## config.mk

```make
export PLATFORM = ihp-sg13g2
export DESIGN_NAME = quantum_pc_controller
export DESIGN_NICKNAME = d
export VERILOG_FILES = /design/src/rtl/sched_pkg.sv /design/src/rtl/slice_counter.sv /design/src/rtl/quantum_pc_controller.sv
export SDC_FILE = /design/constraint.sdc
export NUM_CORES = 1
export LEC_CHECK = 0
export BUFFER_PORTS_ARGS = -buffer_cell sg13g2_buf_4
export CAP_MARGIN = 10
export CORE_MARGIN = 18
export CORE_UTILIZATION = 50
export CTS_BUF_LIST = sg13g2_buf_16
export DETAILED_ROUTE_END_ITERATION = 7
export GPL_TIMING_DRIVEN = 0
export PLACE_DENSITY = 0.8
export SYNTH_ARGS = -nofsm -noshare
export SYNTH_HDL_FRONTEND = slang
export SYNTH_SLANG_ARGS = --single-unit
```

## constraint.sdc

```tcl
create_clock -name i_clock -period 1.1 [get_ports i_clock]
set_input_delay 0.165 -clock i_clock [delete_from_list [all_inputs] [get_ports i_clock]]
set_output_delay 0.165 -clock i_clock [all_outputs]
set_load 0.005 [all_outputs]
```

## src/rtl/sched_pkg.sv

```systemverilog
// Shared scheduler definitions: FSM state codes, preemption cause codes and
// the default OS handler entry address.
package sched_pkg;

    typedef logic [1:0] state_t;

    localparam state_t ST_USER   = 2'd0;
    localparam state_t ST_SWITCH = 2'd1;
    localparam state_t ST_OS     = 2'd2;
    localparam state_t ST_RESUME = 2'd3;

    typedef logic [1:0] cause_t;

    localparam cause_t CAUSE_NONE    = 2'b00;
    localparam cause_t CAUSE_QUANTUM = 2'b01;
    localparam cause_t CAUSE_END     = 2'b10;

    localparam int OS_ENTRY_DEFAULT = 19;

    // end_proc wins when both triggers land in the same cycle
    function automatic cause_t trigger_cause(input logic end_proc, input logic expire);
        if (end_proc)
            return CAUSE_END;
        else if (expire)
            return CAUSE_QUANTUM;
        else
            return CAUSE_NONE;
    endfunction

endpackage

```

## src/rtl/slice_counter.sv

```systemverilog
// Time-slice counter: counts retired instructions, flags quantum expiry and
// saturates at all-ones instead of wrapping.
module slice_counter
    import sched_pkg::*;
#(
    parameter int CNT_WIDTH = 5
) (
    input  logic                 i_clock,
    input  logic                 i_reset,
    input  logic                 i_count_en,
    input  logic                 i_clear,
    input  logic [CNT_WIDTH-1:0] i_quantum,
    output logic [CNT_WIDTH-1:0] o_count,
    output logic                 o_expire
);

    logic [CNT_WIDTH-1:0] r_count;
    logic                 w_sat;

    assign w_sat   = &r_count;
    // A quantum at or below the running count never matches, so it waits for the next slice
    assign o_expire = i_count_en && (i_quantum != '0)
                      && (r_count == (i_quantum - CNT_WIDTH'(1)));
    assign o_count  = r_count;

    always_ff @(posedge i_clock) begin
        if (i_reset)
            r_count <= '0;
        else if (i_clear)
            r_count <= '0;
        else if (i_count_en && !w_sat)
            r_count <= r_count + CNT_WIDTH'(1);
    end

endmodule

```

## src/rtl/quantum_pc_controller.sv

```systemverilog
// Round-robin preemption controller: counts retired instructions per slice,
// redirects fetch to the OS handler on expiry/end_proc and back on os_done.
//
// state  | meaning
// USER   | user process running, slice counter active
// SWITCH | one-cycle redirect to OS_ENTRY
// OS     | OS handler running, waits for os_done
// RESUME | one-cycle redirect to latched resume PC
module quantum_pc_controller
    import sched_pkg::*;
#(
    parameter int PC_WIDTH        = 32,
    parameter int CNT_WIDTH       = 5,
    parameter int QUANTUM_DEFAULT = 20,
    parameter int OS_ENTRY        = OS_ENTRY_DEFAULT
) (
    input  logic                 i_clock,
    input  logic                 i_reset,
    input  logic                 i_instr_retire,
    input  logic                 i_end_proc,
    input  logic [PC_WIDTH-1:0]  i_pc_curr,
    input  logic                 i_os_done,
    input  logic [PC_WIDTH-1:0]  i_resume_pc,
    input  logic                 i_quantum_we,
    input  logic [CNT_WIDTH-1:0] i_quantum_in,
    output logic                 o_enable_so,
    output logic [PC_WIDTH-1:0]  o_pc_new,
    output logic                 o_pc_load,
    output logic [PC_WIDTH-1:0]  o_saved_pc,
    output logic [1:0]           o_cause,
    output logic [CNT_WIDTH-1:0] o_slice_count
);

    state_t                r_state;
    logic [CNT_WIDTH-1:0]  r_quantum;
    logic [PC_WIDTH-1:0]   r_saved_pc;
    logic [PC_WIDTH-1:0]   r_resume_pc;
    cause_t                r_cause;

    logic                  w_in_user;
    logic                  w_count_en;
    logic                  w_expire;
    logic                  w_trigger;
    logic                  w_clear;

    assign w_in_user  = (r_state == ST_USER);
    assign w_count_en = w_in_user && i_instr_retire;
    assign w_trigger  = w_in_user && (i_end_proc || w_expire);
    assign w_clear    = w_trigger || !w_in_user;

    slice_counter #(
        .CNT_WIDTH (CNT_WIDTH)
    ) u_slice_counter (
        .i_clock    (i_clock),
        .i_reset    (i_reset),
        .i_count_en (w_count_en),
        .i_clear    (w_clear),
        .i_quantum  (r_quantum),
        .o_count    (o_slice_count),
        .o_expire   (w_expire)
    );

    always_ff @(posedge i_clock) begin
        if (i_reset) begin
            r_state     <= ST_USER;
            r_quantum   <= CNT_WIDTH'(QUANTUM_DEFAULT);
            r_saved_pc  <= '0;
            r_resume_pc <= '0;
            r_cause     <= CAUSE_NONE;
        end else begin
            if (i_quantum_we)
                r_quantum <= i_quantum_in;
            case (r_state)
                ST_USER: begin
                    if (w_trigger) begin
                        r_state    <= ST_SWITCH;
                        r_saved_pc <= i_pc_curr;
                        r_cause    <= trigger_cause(i_end_proc, w_expire);
                    end
                end
                ST_SWITCH: r_state <= ST_OS;
                ST_OS: begin
                    if (i_os_done) begin
                        r_resume_pc <= i_resume_pc;
                        r_state     <= ST_RESUME;
                    end
                end
                ST_RESUME: begin
                    r_state <= ST_USER;
                    r_cause <= CAUSE_NONE;
                end
                default: r_state <= ST_USER;
            endcase
        end
    end

    // Outputs are gated by reset so an abandoned switch never leaks a redirect
    always_comb begin
        o_enable_so = 1'b0;
        o_pc_load   = 1'b0;
        o_pc_new    = i_pc_curr;
        if (!i_reset) begin
            case (r_state)
                ST_SWITCH: begin
                    o_enable_so = 1'b1;
                    o_pc_load   = 1'b1;
                    o_pc_new    = PC_WIDTH'(OS_ENTRY);
                end
                ST_OS: o_enable_so = 1'b1;
                ST_RESUME: begin
                    o_pc_load = 1'b1;
                    o_pc_new  = r_resume_pc;
                end
                default: ;
            endcase
        end
    end

    assign o_saved_pc = r_saved_pc;
    assign o_cause    = r_cause;

endmodule

```

### Word level (Yosys, flattened, before mapping)

Index checks and enable logic that the tools add are counted.

* flip-flop bits (word level): 78
* input bits: 75
* logic and storage cells: 47

* add/subtract/negate cells: 2
* equality and inequality tests: 6
* multiplexer cells: 13
* reduce and logical (&&, ||, !) cells: 20

Operator list (count)
* $pmux W32 S2: 1
* $mux W32: 1
* $mux W2: 4
* $pmux W2 S4: 1
* $reduce_and A2 Y1: 4
* $reduce_or A2 Y1: 3
* $add A5 B1 Y5 const B: 1
* $eq A5 B5 Y1: 1
* $logic_and A1 B1 Y1: 5
* $mux W1: 5
* $reduce_and A5 Y1: 1
* $reduce_bool A5 Y1: 1
* $sub A5 B1 Y5 const B: 1
* $eq A2 B2 Y1 const B: 2
* $pmux W2 S2: 1
* $eq A2 B1 Y1 const B: 1
* $logic_not A1 Y1: 2
* $logic_not A2 Y1: 1
* $logic_or A1 B1 Y1: 2
* $ne A2 B1 Y1 const B: 1
* $ne A2 B2 Y1 const B: 1
* $reduce_bool A2 Y1: 1

### Depth between registers and ports, before layout

Gate-level depths: netlist (run 1).

* depth after elaboration: 8
* gate-level depth with buffers: 9
* mapped depth without buffers: 5

### Hierarchy

A second synthesis (run 1) with hierarchy kept.

* cell total of the unflattened synthesis: 453
* area, all modules: 7585.9 sq um

Modules (own cells, without submodules)
* quantum_pc_controller: instances 1, cells an instance 407, area an instance 6923.7 sq um, seq. area each 3576.2 sq um
* slice_counter: instances 1, cells an instance 46, area an instance 662.2 sq um, seq. area each 244.9 sq um

### Worst setup path before layout (run 1)

No wires, ideal clock.

* path kind: register to register
* from: register u_slice_counter.r_count[2], in the netlist u_slice_counter.o_count[2]
* to: register r_saved_pc[16], in the netlist o_saved_pc[16]
* library setup time: 0.126 ns
* arrival: 0.968 ns
* data required time: 0.974 ns
* slack: 0.006 ns
* stages on the path, launching flop included: 9
* buffers on the path: 3
* period minus slack after synthesis: 1.094 ns
* path through: dfrbpq_1 nor2b_2 o21ai_1 a221oi_1 buf_4 buf_16 buf_16 a21o_2 nand3b_1

* cells in the longest elaborated chain, start to end: 5

RTL lines
* from (decl): RTL line slice_counter.sv:17 `logic [CNT_WIDTH-1:0] r_count;`
* from (signal assigned): RTL line slice_counter.sv:32 `r_count <= r_count + CNT_WIDTH'(1);`
* $eq A5 B5 Y1: RTL line slice_counter.sv:23 `&& (r_count == (i_quantum - CNT_WIDTH'(1)));`
* $logic_and A1 B1 Y1: RTL line slice_counter.sv:23
* $logic_or A1 B1 Y1: RTL line quantum_pc_controller.sv:48 `assign w_trigger = w_in_user && (i_end_proc || w_expire);`
* $logic_and A1 B1 Y1: RTL line quantum_pc_controller.sv:48
* $reduce_and A2 Y1 (no line)
* to (signal assigned): RTL line quantum_pc_controller.sv:77 `r_saved_pc <= i_pc_curr;`
* to (decl): RTL line quantum_pc_controller.sv:36 `logic [PC_WIDTH-1:0] r_saved_pc;`

Every way passes these cells.
A chain may end at the register's enable or synchronous reset.

### Final worst setup path (run 1)

* from: register u_slice_counter.r_count[2], in the netlist u_slice_counter.o_count[2]
* to: register r_state[0]

* cells in the longest elaborated chain, start to end: 6

RTL lines
* $eq A5 B5 Y1: RTL line slice_counter.sv:23
* $logic_and A1 B1 Y1: RTL line slice_counter.sv:23
* $logic_or A1 B1 Y1: RTL line quantum_pc_controller.sv:48
* $logic_and A1 B1 Y1: RTL line quantum_pc_controller.sv:48
* $ne A2 B1 Y1 (no line)
* $reduce_and A2 Y1 (no line)
* to (signal assigned): RTL line quantum_pc_controller.sv:65 `r_state <= ST_USER;`
* to (signal assigned): RTL line quantum_pc_controller.sv:76 `r_state <= ST_SWITCH;`
* to (signal assigned): RTL line quantum_pc_controller.sv:81 `ST_SWITCH: r_state <= ST_OS;`
* to (decl): RTL line quantum_pc_controller.sv:34 `state_t r_state;`

Every way passes these cells.

==> results.md, run 1 <==
- Type of the worst setup path: register to register
- Violated checks: max-fanout violations, negative setup slack
- Worst Path Arrival: 1.53 ns
- XOR/XNOR share of the synthesized area: 0.01242
- Sequential-to-total area share from yosys stat: 0.4088
- CTS H-tree depth: 4
- Synth area leaders: dfrbpq_1 41%, nand3b_1 8.8%, nand2_1 8.4%
- Final Core Density: 0.8801
- Final HPWL DP: 20.75 mm
- Max incr delay on CP: 0.20 ns
- CTS tree: built
- Die H: 172.7 um
- CTS root buffer: buf_16
- Ant diodes: 0
- Die area: 29840 um2
- Total power: 10.14 mW
- Min Tclk post-route: 1.477 ns
- Critical-path cell list: buf_1 > nor2b_2 > or2_1 > a221oi_1 > buf_4 > buf_1 > buf_8 > buf_16 > nand3_1 > a221oi_1
- Max-fanout violation count: 1
- Routed Antenna Nets: 0
- Post-Syn Area: 9348 um2
- Max clock buf depth: 2
- Synth-to-layout area growth: 69.80%
- N_taps: 0
- Remaining Overflow, GRT: 0
- Hold path start: i_resume_pc[12]
- Ys flop type: dfrbpq_1
- VDD IR max: 7.560 mV
- Setup Skew: 0.01549 ns
- Post-synth top area share: 0.4088
- Clk sinks: 78
- Gpl congestion: 0.5687
- Slew HR: 0.8977
- # IOs: 148
- Reg2reg path depth: 10
- Metal4 routed WL: 5.154 mm
- Die width: 172.7 um
- Max cap viols: 0
- Core Footprint: 18040 um2
- FF-to-FF Start: u_slice_counter.o_count[2]
- Unique masters post-synth: 35
- Outcome: finished with violations
- Row cnt: 35
- Multiplexer share of the synthesized area: 0.003882
- Port buffer count: 145
- Reg clk slew, reported paths: 0.02 ns
- Metal3 WL: 13.25 mm
- Yosys Warn Count: 1
- Crit-path max FO: 3
- Worst Setup End Kind: register
- LEAKAGE: 356.1 nW
- Seq cells post-synth: 78
- Area leader, netlist: dfrbpq_1
- Routed wire per std cell: 35.43 um
- CP Data Required Time: 1.15 ns
- Setup_tns: -18.31 ns
- Max Clk Rate: 677.0 MHz
- PwrDens: 638.6 nW/um2
- TritonCTS buffer count: 17
- Delay-heaviest family, CP: buffers and inverters
- Synthesized area per cell: 14.63 um2
- DP Worst Slack: -0.6603 ns
- Nets: 1081
- Post-synthesis simple-gate area fraction: 0.3148
- Max layer used: Metal5
- DR pass1 iterations: 5
- Pins over their slew limit: 0
- CTS Hold Bufs: 0
- Vias: 6883
- Largest family of logic cells by synthesized area: simple AND/OR/NAND/NOR gates
- Count leader, synth: nand2_1
- Worst-margin pin slew: 0.2565 ns
- Worst hold path class: input port to register
- Hold Path Depth: 3
- Worst skew pair latency: 0.22 ns
- Starting density of the core: 0.5183
- WP buf/inv: 5
- Initial antenna violation count: 0
- Reg2reg setup slack: -0.38 ns
- Post-synthesis compound-gate area fraction: 0.1526
- Global-route usage over all layers: 0.1327
- Detailed-route wire length: 35.64 mm
- Post-Synthesis Cells: 639
- Vias in the first global route: 5970
- Final period utilization: 1.343
- Startpoint types: register
- Pin count of the biggest net entering global routing: 17
- Via density: 6.842
- Share of layout cells above drive strength 1: 0.3400
- Finish-stage setup viols: 91
- Setup ws final: -0.3770 ns
- CP Depth: 10
- Initial DRC Count: 767
- Final Hold Vio Count: 0
- Cell type of the slowest stage on the worst timing path: dfrbpq_2
- Most frequent cells after synthesis: 108 x nand2_1, 78 x dfrbpq_1, 66 x o21ai_1
- CP startpoint: u_slice_counter.o_count[2]
- DRC Markers: 0
- Metal2 wire length: 17.17 mm
- RSZ-0062 raised after global routing: true
- First-pass GRT wire length: 43.65 mm
==> path summary, 6_finish.rpt <==
kind                          end
setup / recovery       r_state[0]
hold / removal    r_resume_pc[12]
setup reg to reg       r_state[0]
hold reg to reg   r_resume_pc[13]
==> area by class of cell <==
| type | instances | area (um2) |
|---|---|---|
| timing repair buffer | 279 | 4779 |
| multi-input combinational | 460 | 4638 |
| inverter | 35 | 196.0 |
| fill | 498 | 2163 |
| tie | 78 | 566.1 |
| clock inverter | 2 | 10.89 |
| sequential | 78 | 3834 |
| buffer | 57 | 1078 |
| clock buffer | 17 | 771.1 |
==> logic make-up (layout without fill, tap and decap cells) <==
group           count (synthesis)  in the layout
xor+xnor                        8              8
mux                             2              2
flops                          78             78
compound gates                140            140
other cells                     1             78
buf+inv                       100            390
simple gates                  310            310
==> metrics by stage <==
stage,cell area (um2),std cells,hold slack [ns]
2_1_floorplan,9907,716,0.2708
3_3_place_gp,12010,861,0.2867
6_report,15870,1006,0.1163
3_5_place_dp,12420,917,0.2920
5_1_grt,15870,1006,0.1041
4_1_cts,14750,969,0.1054
==> cell usage in the layout, fill, tap and decap left out, drive strengths merged <==
cell type / count
buf: 353
nand2: 109
tiehi: 78
dfrbpq: 78
o21ai: 66
nand3b: 65
nor2b: 39
a21oi: 39
inv: 37
nand3: 34
nand4: 34
a21o: 32
nor2: 7
nand2b: 6
or2: 5
nor3: 5
xnor2: 4
xor2: 4
a221oi: 3
and2: 3
mux2: 2
and3: 2
nor4: 1
==> power breakdown <==
group / switching (mW) / internal, mW / total [mW]
sequential: 0.123 / 4.17 / 4.29
clock: 1.02 / 2.23 / 3.25
combinational: 1.07 / 1.52 / 2.59
==> worst min-delay path: cells and delay by family <==
family                 cells  cell delay, ns
buffers and inverters      1            0.06
and+or+nand+nor            1            0.03
AOI/OAI and AO/OA          1            0.05
==> sequential cells by signal, summed over array words and instances (netlist names) <==
signal and cells:
r_resume_pc 32, u_slice_counter.o_count 5, o_cause 2, r_state 2, r_quantum 5, o_saved_pc 32
==> routing by layer <==
metal | global-route usage | vias to the layer above
Metal1 | - | 2906
Metal2 | 0.3537 | 3300
Metal3 | 0.1817 | 665
Metal4 | 0.01681 | 12
Metal5 | 0 | -
==> repair_timing <==
action | 4_1_cts | 5_1_grt
gates cloned | 0 | 0
pin swaps | 51 | 79
setup endpoints to repair | 102 | 97
resized for setup | 181 | 97
setup buffers | 37 | 47
Note: power is estimated with default switching activity, not from simulation.
==> run 2: changes to the inputs <==
Settings changed: CORE_UTILIZATION 50 to 25, PLACE_DENSITY 0.8 to 0.47, SYNTH_HIERARCHICAL set to 1.
==> run 2 against run 1 <==
The flow still finishes with violations (max-fanout violations, negative setup slack); die area grew 48%; total power shrank 8.1%; core utilization shrank 46 points; via count shrank 42%; hold slack gained 0.017 ns; sequential power shrank 2%; worst setup slack lost 0.14 ns; combinational power shrank 29%; clock-buffer cell count is the same; largest cell class unchanged.
==> results.md, run 2 <==
- Metal4 routed WL: 299 um (-94%)
- Worst hold path class: input port to register
- N_taps: 0 (unchanged)
- Metal3 WL: 8.920 mm (-33%)
- Violated checks: max-fanout violations, negative setup slack
- Core Footprint: 29560 um2 (+64%)
- Reg2reg path depth: 14 (+4)
- Final Hold Vio Count: 0 (unchanged)
- Unique masters post-synth: 29 (-17%)
- Setup ws final: -0.5166 ns (-0.1396 ns)
- # IOs: 148 (unchanged)
- R2r endpoint: o_saved_pc[10]
- Max Clk Rate: 618.6 MHz (-8.6%)
- Post-synth top area share: 0.5037 (+0.09494)
- Final period utilization: 1.470 (+0.1269)
- GR Layer Usage Metal3: 0.1023 (-0.07943)
- Crit-path max FO: 8 (+5)
- Count leader, synth: dfrbpq_1
- Max cap viols: 0 (unchanged)
- Synth-to-layout area growth: 64.31%
- Gpl congestion: 0.5071 (-11%)
- DRC Markers: 0 (unchanged)
- CTS tree: built
- TritonCTS buffer count: 17 (unchanged)
- Commonest non-fill, non-tap cells in the layout: 153 x buf_4, 78 x tiehi, 75 x dfrbpq_1
- Pins over their slew limit: 0 (unchanged)
- Most frequent cells after synthesis: 78 x dfrbpq_1, 68 x o21ai_1, 66 x nand2_1
- Seq cells post-synth: 78 (unchanged)
- CTS root buffer: buf_16
- Global-route usage over all layers: 0.06840 (-0.06426)
- Outcome: finished with violations
- Final std cells w/o fill: 774 (-23%)
- Pin count of the biggest net entering global routing: 17 (unchanged)
- Max-fanout violation count: 1 (unchanged)
- Commonest non-fill, non-tap cell in the layout: buf_4
- Share of layout cells above drive strength 1: 0.3217 (-0.01825)
- Area leader, netlist: dfrbpq_1
- LEAKAGE: 1168 nW (+230%)
- DP Worst Slack: -1.019 ns (-0.3589 ns)
- RSZ-0062 raised after global routing: true
- Reg2reg setup slack: -0.52 ns (-0.14 ns)
- Min Tclk post-route: 1.617 ns (+0.1396 ns)
- Metal4 GRT Util: 0.0004990 (-0.01632)
- First-pass GRT wire length: 33.01 mm (-24%)
- Clk sinks: 78 (unchanged)
- Initial antenna violation count: 0 (unchanged)
- VDD IR max: 12.02 mV (+59%)
- FF-to-FF Start: r_state[0]
- Initial DRC Count: 177 (-77%)
- CP Data Required Time: 1.19 ns (+0.04 ns)
- Max clock buf depth: 2 (unchanged)
- Remaining Overflow, GRT: 0 (unchanged)
- Worst-margin pin slew: 0.2083 ns (-0.04821 ns)
- Ys flop type: dfrbpq_1
- Detailed-route wire length: 22.04 mm (-38%)
- Synthesized area per cell: 16.75 um2 (+14%)
- Die area: 44180 um2 (+48%)
- Finish-stage setup viols: 98 (+7.7%)
- Sequential-to-total area share from yosys stat: 0.5037 (+0.09494)
- Via density: 5.196 (-24%)
- CTS H-tree depth: 4 (unchanged)
- Worst skew pair latency: 0.22 ns (about the same)
- Die width: 210.2 um (+22%)
- Yosys Warn Count: 4 (+3)
- Routed wire per std cell: 28.48 um (-20%)
- CP startpoint: r_state[0]
- Post-Syn Area: 7586 um2 (-19%)
- Hold Path Depth: 3 (unchanged)
- GRT Metal2 Usage: 0.1797 (-0.1740)
- Port buffer count: 147 (+1.4%)
- Startpoint types: register
- Die H: 210.2 um (+22%)
- Metal2 wire length: 12.82 mm (-25%)
- PwrDens: 747.1 nW/um2 (+17%)
- Post-Synthesis Cells: 453 (-29%)
- Routed Antenna Nets: 0 (unchanged)
- Worst Hold End: r_quantum[3]
- Vias: 4022 (-42%)
- Worst Path Arrival: 1.71 ns (+0.18 ns)
- Synth area leaders: dfrbpq_1 50%, mux2_1 8.6%, o21ai_1 8.1%
- Type of the worst setup path: register to register
- Worst Setup End Kind: register
- Hold path start: i_quantum_in[3]
- Setup Skew: 0.003250 ns (-0.01224 ns)
- Ant diodes: 0 (unchanged)
- Vias in the first global route: 4405 (-26%)
- Gr busiest metal: Metal2
- Placed cells: 711 (-22%)
- Final HPWL DP: 18.13 mm (-13%)
- Row cnt: 45 (+29%)
- Nets: 836 (-23%)
- Starting density of the core: 0.2567 (-0.2616)
- Reg clk slew, reported paths: 0.02 ns (about the same)
- Slew HR: 0.9169 (+0.01923)
- WHS: 0.1332 ns (+0.01699 ns)
- DR pass1 iterations: 4 (-1)
## run 2: metrics by stage
step / setup TNS [ns] / cell area, um2 / power, mW / utilization
floorplan: -15.31 / 8248 / 4.967 / -
global placement: -29.33 / 10380 / 5.643 / 0.3513
detailed placement: -53.89 / 10640 / 5.728 / 0.3599
CTS: -34.61 / 12110 / 9.274 / 0.4099
global route: -42.21 / 12460 / 9.692 / 0.4217
finish: -32.56 / 12460 / 9.313 / 0.4217
## run 2: how the worst max path moves through the flow
stage	endpoint	cells after the start
finish	o_saved_pc[10]	14
global route	o_saved_pc[30]	14
CTS	o_saved_pc[16]	14
detailed placement	o_saved_pc[10]	14
global placement	o_saved_pc[30]	12
floorplan	o_saved_pc[10]	12
## run 2: timing repair
action                                 in CTS  in global routing
pin swaps                                  34                 49
endpoints found under the hold margin       0                  0
hold buffers                                0                  0
setup endpoints to repair                  98                105
resized for setup                          84                 45
setup buffers                             132                 17
## run 2: final cells by class
class / instances / area, um2
Fill cell: 1858 / 17090
Sequential cell: 78 / 3827
Multi-Input combinational cell: 330 / 3324
Timing Repair Buffer: 215 / 3186
Clock buffer: 17 / 771.1
Buffer: 36 / 680.4
Tie cell: 78 / 566.1
Clock inverter: 15 / 81.65
Inverter: 5 / 29.03
## run 2: per-layer routing
| layer | share of wire | vias to the layer above |
|---|---|---|
| Metal1 | - | 2172 |
| Metal2 | 0.58 | 1795 |
| Metal3 | 0.40 | 55 |
| Metal4 | 0.014 | 0 |
| Metal5 | 0 | - |
## run 2: logic make-up (layout without fill, tap and decap cells)
group / count (synthesis) / after routing / synth area share
xor+xnor: 6 / 6 / 0.01148
other cells: 2 / 78 / 0.001913
mux: 36 / 36 / 0.08611
flops: 78 / 78 / 0.5037
buf+inv: 43 / 288 / 0.06338
compound gates: 113 / 113 / 0.1368
simple gates: 175 / 175 / 0.1966
## run 2: critical path: stages, from the launching register on
cell and delay [ns]:
dfrbpq_2 0.19, buf_8 0.08, nor2_2 0.08, buf_8 0.09, and2_2 0.10, inv_2 0.02, a21o_1 0.10, a21o_1 0.11
nor4_2 0.16, buf_2 0.14, nor2_2 0.07, buf_2 0.09, buf_8 0.08, o21ai_1 0.11, a21oi_1 0.09
## run 2: power breakdown
part	switching (mW)	internal, mW	total [mW]
registers	0.0855	4.11	4.19
clock network	1.01	2.27	3.27
logic	0.757	1.09	1.85
